## src/rtl/oka_overlap_accum.sv

```systemverilog
// Serial overlap recombiner for the OKA multiplier: gathers P1..P4 in any order and emits the 2N-1 bit overlap word.
// Optional macro OVL_DUP_CNT_EN adds an 8-bit saturating duplicate-part counter output (dup_cnt).
module oka_overlap_accum #(
    parameter int N = 6
) (
    input  logic           clk,
    input  logic           rst_n,
    input  logic           clear,
    input  logic           in_valid,
    output logic           in_ready,
    input  logic [1:0]     in_sel,
    input  logic [N-2:0]   in_data,
    output logic           out_valid,
    input  logic           out_ready,
    output logic [2*N-2:0] out_data,
    output logic           dup_err
`ifdef OVL_DUP_CNT_EN
    ,
    output logic [7:0]     dup_cnt
`endif
);

    typedef enum logic {
        COLLECT,
        OUTPUT
    } state_t;

    state_t           state;
    logic [3:0]       mask;
    logic [2*N-2:0]   acc;
    logic [2*N-2:0]   part_bits;
    logic [2*N-2:0]   acc_next;
    logic [3:0]       sel_bit;
    logic [3:0]       mask_next;

    // P1 lands on even bits, P2/P3 share the odd bits, P4 is P1 shifted up by two.
    always_comb begin
        part_bits = '0;
        for (int i = 0; i < N - 1; i++) begin
            case (in_sel)
                2'd0:    part_bits[2*i]     = in_data[i];
                2'd1,
                2'd2:    part_bits[2*i + 1] = in_data[i];
                default: part_bits[2*i + 2] = in_data[i];
            endcase
        end
    end

    assign acc_next  = acc ^ part_bits;
    assign sel_bit   = 4'b0001 << in_sel;
    assign mask_next = mask | sel_bit;
    assign in_ready  = (state == COLLECT);

    always_ff @(posedge clk) begin
        if (!rst_n) begin
            state     <= COLLECT;
            mask      <= 4'b0000;
            acc       <= '0;
            out_valid <= 1'b0;
            out_data  <= '0;
            dup_err   <= 1'b0;
        end else begin
            dup_err <= 1'b0;
            if (clear) begin
                state     <= COLLECT;
                mask      <= 4'b0000;
                acc       <= '0;
                out_valid <= 1'b0;
                out_data  <= '0;
            end else begin
                case (state)
                    COLLECT: begin
                        if (in_valid) begin
                            if (mask[in_sel]) begin
                                dup_err <= 1'b1;
                            end else begin
                                acc  <= acc_next;
                                mask <= mask_next;
                                if (mask_next == 4'b1111) begin
                                    state     <= OUTPUT;
                                    out_valid <= 1'b1;
                                    out_data  <= acc_next;
                                end
                            end
                        end
                    end
                    OUTPUT: begin
                        if (out_ready) begin
                            state     <= COLLECT;
                            mask      <= 4'b0000;
                            acc       <= '0;
                            out_valid <= 1'b0;
                            out_data  <= '0;
                        end
                    end
                    default: state <= COLLECT;
                endcase
            end
        end
    end

`ifdef OVL_DUP_CNT_EN
    // Counts registered dup_err pulses; survives clear so software can read it after an abort.
    always_ff @(posedge clk) begin
        if (!rst_n) begin
            dup_cnt <= 8'h00;
        end else if (dup_err && (dup_cnt != 8'hFF)) begin
            dup_cnt <= dup_cnt + 8'h01;
        end
    end
`endif

endmodule
```

## config.mk

```make
export PLATFORM = ihp-sg13g2
export DESIGN_NAME = oka_overlap_accum
export DESIGN_NICKNAME = d
export VERILOG_FILES = /design/src/rtl/oka_overlap_accum.sv
export SDC_FILE = /design/constraint.sdc
export NUM_CORES = 1
export LEC_CHECK = 0
export ABC_AREA = 1
export BUFFER_PORTS_ARGS = -buffer_cell sg13g2_buf_2
export CAP_MARGIN = 20
export CORE_MARGIN = 24
export CORE_UTILIZATION = 50
export DETAILED_ROUTE_END_ITERATION = 8
export GPL_ROUTABILITY_DRIVEN = 0
export PLACE_DENSITY = 0.72
export SETUP_SLACK_MARGIN = 0.1
export SLEW_MARGIN = 20
export SYNTH_ARGS = -nofsm -noshare
export SYNTH_HDL_FRONTEND = slang
export SYNTH_SLANG_ARGS = --single-unit
```

## constraint.sdc

```tcl
create_clock -name clk -period 1.8 [get_ports clk]
set_input_delay 0.09 -clock clk [delete_from_list [all_inputs] [get_ports clk]]
set_output_delay 0.09 -clock clk [all_outputs]
set_load 0.03 [all_outputs]
```

# Word level (Yosys, flattened, before mapping)
# Index checks and enable logic that the tools add are counted.
# op_classes
magnitude_cmp,1
n_mux,40
n_shift,1
n_eq_ne,7
n_reduce_logical,7
bitwise_logic,5
# ops
cell,count
$mux W11,6
$pmux W11 S2,2
$mux W1,25
$mux W4,3
$xor A11 B11 Y11,1
$pmux W4 S2,1
$ne A2 B2 Y1 const B,3
$eq A4 B4 Y1 const B,1
$or A4 B4 Y4,1
$pmux W1 S2,2
$reduce_and A4 Y1,1
$reduce_or A2 Y1,2
$reduce_or A4 Y1,1
$shl A1 B2 Y4 const A,1
$lt A2 B3 Y1 const B,1
$not A1 Y1,3
$reduce_and A3 Y1,1
$reduce_or A3 Y1,1
$bmux W1 S2,1
$eq A2 B1 Y1 const B,1
$eq A2 B2 Y1 const B,1
$logic_not A2 Y1,1
$ne A2 B1 Y1 const B,1
# word_totals
regBits,29
word_cells,67
inputBits,12
out_inout_bits,14

# Depth between registers and ports, before layout
# logic_depth
ltp_word,9
mapped_depth,12
ltp_nobuf,9

# Worst setup path after synthesis
# OpenSTA, ideal clock, no wires.
# synth_timing
kind,in2reg
from,in in_sel[1]
to,reg out_data[3]
n_path_buf,3
setup_ns,0.119
t_arrival_ns,0.785
required_ns,1.681
path_stages,11
path_slack_ns,0.896
cell_sequence,buf_8 > inv_1 > nand3_1 > nand2_1 > nor2_2 > nand2_2 > nand2_2 > buf_8 > buf_4 > a21oi_1 > nor2_2
# synth_between
elab_chain_cells,8
word_cells_on_any_way,17
classes_between,5 x eq/ne; 1 x shift; 7 x mux; 2 x bitwise; 2 x reduce/logical
# synth_rtl
element,line_no,rtl
start: declaration,11,"input logic [1:0] in_sel,"
$eq A2 B1 Y1 or $eq A2 B2 Y1 (tied branches),40,case (in_sel)
$reduce_or A2 Y1,n/a,
$mux W1,40,
$xor A11 B11 Y11,49,assign acc_next = acc ^ part_bits;
$mux W11,79,if (mask_next == 4'b1111) begin
$mux W11,74,if (mask[in_sel]) begin
$mux W11,73,if (in_valid) begin
$pmux W11 S2,71,case (state)
end signal: assignment,82,out_data <= acc_next;
end: declaration,15,"output logic [2*N-2:0] out_data,"
# Several ways; a longest one is shown, not always the timed one. The select of a mux whose other input is x is not followed.
# A chain may end at the register's enable or synchronous reset.

# Final worst setup path
# layout_timing
from,reg mask[3]
to,reg out_data[3]
# layout_between
elab_chain_cells,4
word_cells_on_any_way,7
classes_between,3 x eq/ne; 2 x mux; 1 x bitwise; 1 x reduce/logical
# layout_rtl
element,line_no,rtl
start: declaration,29,logic [3:0] mask;
start signal: assignment,78,mask <= mask_next;
$or A4 B4 Y4 or $bmux W1 S2 (tied branches),"51, 74",
$eq A4 B4 Y1 or $mux W1 (tied branches),"79, 74",
$ne A2 B1 Y1 (no line) or $ne A2 B2 Y1 (tied branches),n/a,
$reduce_and A4 Y1 (no line) (*),n/a,
# Every way passes the cells marked *; elsewhere a longest branch is shown, timed or not. The select of a mux whose other input is x is not followed.

==> flow_summary.json <==
{
  "run_status": "finished clean",
  "synthDistinctLibCells": 22,
  "synth_flop_cell": "dfrbpq_1",
  "cts_buffers": 9,
  "register_area_um2": 1420,
  "drive_gt1_share_pct": 15.6,
  "slew-limit-headroom_pct": 90.2,
  "synth_area_um2": 3010,
  "first_pass_iters": 4,
  "yosysTopAreaCellShare_pct": 47.2,
  "hp-class": "primary input to register",
  "grt_max_degree": 9,
  "die_w_um": 126,
  "syn_inst": 206,
  "nets": 287,
  "multi_input_area_um2": 1340,
  "finalCritPeriodShare_pct": 66.5,
  "hold_depth": 3,
  "rsz0062_at_grt": "false",
  "cts_buffer_depth": 2,
  "critPathKind": "register to register",
  "cap_violations": 0,
  "finalSetupTns_ps": 0,
  "cts_root_buffer": "buf_4",
  "worstPathArrival_ps": 1300,
  "drv_slew": 0,
  "fin_crit_ps": 1200,
  "total_power_w": 0.00134,
  "switchingPower_w": 0.000232,
  "powerDensity_nw_per_um2": 382,
  "cts_sinks": 29,
  "grt_pass1_wl_mm": 8.70,
  "tap_cells": 0,
  "area_growth_pct": 16.7,
  "fmax_mhz": 835,
  "yosys-top-cells-area": "dfrbpq_1, nand2_1, a21oi_1",
  "slowest_stage": "dfrbpq_1",
  "die_h_um": 126,
  "track_usage_pct": 4.97,
  "avgSynthCellArea_um2": 14.6,
  "p_seq_share_pct": 66.5,
  "tightest_slew_ps": 246,
  "routed_wl_mm": 5.31,
  "diodes": 0,
  "drcViolationCount": 0,
  "cts.hold.buffers_added": 0,
  "vias_per_cell": 5.29,
  "io_pins": 26,
  "vias": 1461,
  "cp-end-kind": "register",
  "core_area_um2": 5550,
  "cts_tree": "done",
  "power_frac_comb_pct": 7.8,
  "setup_viol": 0,
  "port_buffers": 25,
  "clock_skew_ps": 5.74,
  "overflow": 0,
  "dp_hpwl_mm": 4.20,
  "grt_pass1_vias": 1486,
  "intPower_w": 0.00111,
  "h-tree-depth": 3,
  "ant_nets": 0,
  "start_util_pct": 54.3,
  "synth-seq-cells": 29,
  "cts_setup_buffers": 0,
  "hold_viol": 0,
  "wl_per_cell_um": 19.2,
  "power.leakage_nw": 141,
  "fill_cells": 303,
  "peakVddDrop_v": 0.00379,
  "power_frac_clock_pct": 25.7,
  "clock_latency_ps": 220,
  "crit_fanout": 8,
  "fp-row-count": 19,
  "synth_top_cell_by_area": "dfrbpq_1",
  "cp_data_required_time_ps": 1900,
  "path_clk_slew_ps": 40,
  "dieArea_um2": 15800,
  "drtIter0Drc": 99,
  "antenna_found_initial": 0,
  "drv_fanout": 0,
  "crit_path_max_incr_delay_ps": 200,
  "yosysWarningCount": 1,
  "worstPathCellList": "nand3_1 -> nand2_1 -> nor2_2 -> nand2_2 -> nand2_2 -> buf_1 -> buf_1 -> nand3_1 -> nand2_1 -> nor2_2",
  "yosysSeqAreaShare_pct": 47.2,
  "cts_resized": 0,
  "switching_share_pct": 17.3,
  "reg2reg_depth": 10,
  "crit_path_start_kind": "register"
}
==> per-stage QoR <==
step | hold WS [ps] | worst slack (ps) | instance area [µm²] | utilization [%] | instances
finish | 54.9 | 603 | 3520 | 63.4 | 276
global placement | 273 | 519 | 3370 | 60.7 | 264
global route | 44.2 | 484 | 3520 | 63.4 | 276
floorplan | 194 | 896 | 3220 | - | 234
detailed placement | 275 | 449 | 3370 | 60.7 | 264
CTS | 45.9 | 599 | 3520 | 63.4 | 276
==> cells in the final DEF (no fill, tap or decap), drive strengths merged, types with 6 or more instances in the layout <==
master	Yosys	layout
buf	10	49
nor2	13	13
o21ai	6	6
inv	12	15
nand2	50	50
nand3	32	32
tiehi	1	29
a21oi	37	37
dfrbpq	29	29
==> layout make-up <==
type	count	share of cell area, %
clock inverter	3	0.464
timing repair buffer	40	9.55
tie	29	5.99
sequential	29	40.4
multi-input combinational	154	38.0
inverter	12	1.91
clock buffer	9	3.72
==> synthesized netlist by cell type, types with 2 or more instances <==
master,count
o21ai_1,6
or2_1,4
nand2_1,47
a21oi_1,37
nand3b_1,4
nor2_1,8
inv_1,11
nand2_2,3
buf_8,6
buf_2,2
nor2_2,5
dfrbpq_1,29
nand2b_1,4
nand3_1,32
==> metal layers <==
layer | wire length, µm | part of all wire [%] | GRT usage (%)
Metal5 | 0 | 0 | 0
Metal4 | 127 | 2.4 | 0
Metal3 | 2390 | 45 | 8.21
Metal2 | 2790 | 53 | 12.1
==> registers in the layout, indices dropped and copies added, names as in the netlist <==
name / flops
state: 1
out_valid: 1
mask: 4
acc: 11
out_data: 11
dup_err: 1
==> cells by family (layout without fill, tap and decap cells) <==
| kind of cell | after synthesis | in the layout | share of synthesized area, % |
|---|---|---|---|
| compound gates | 43 | 43 | 13.0 |
| buf+inv | 22 | 64 | 8.25 |
| simple gates | 110 | 110 | 30.9 |
| other cells | 1 | 29 | 0.241 |
| flops | 29 | 29 | 47.2 |
| xor+xnor | 1 | 1 | 0.482 |
==> worst max-delay path: cells and delay by family, from the launching register on <==
family / cells / cell delay (ps)
flip-flops: 1 / 200
AND/OR/NAND/NOR: 8 / 600
buffers and inverters: 2 / 290
==> final timing paths <==
path                    start  slack, ps           to
setup / recovery      mask[3]        600  out_data[3]
hold / removal       in_valid         50      dup_err
setup reg to reg      mask[3]        600  out_data[3]
hold reg to reg   out_data[6]        280  out_data[6]
==> power by group through the flow <==
stage | combinational (W) | clock (W) | sequential [W]
global placement | 0.000102 | 0 | 0.000903
floorplan | 0.0000849 | 0 | 0.000902
global route | 0.000120 | 0.000380 | 0.000894
finish | 0.000105 | 0.000345 | 0.000893
detailed placement | 0.000104 | 0 | 0.000903
CTS | 0.000105 | 0.000353 | 0.000893
(Power assumes the default switching activity.)
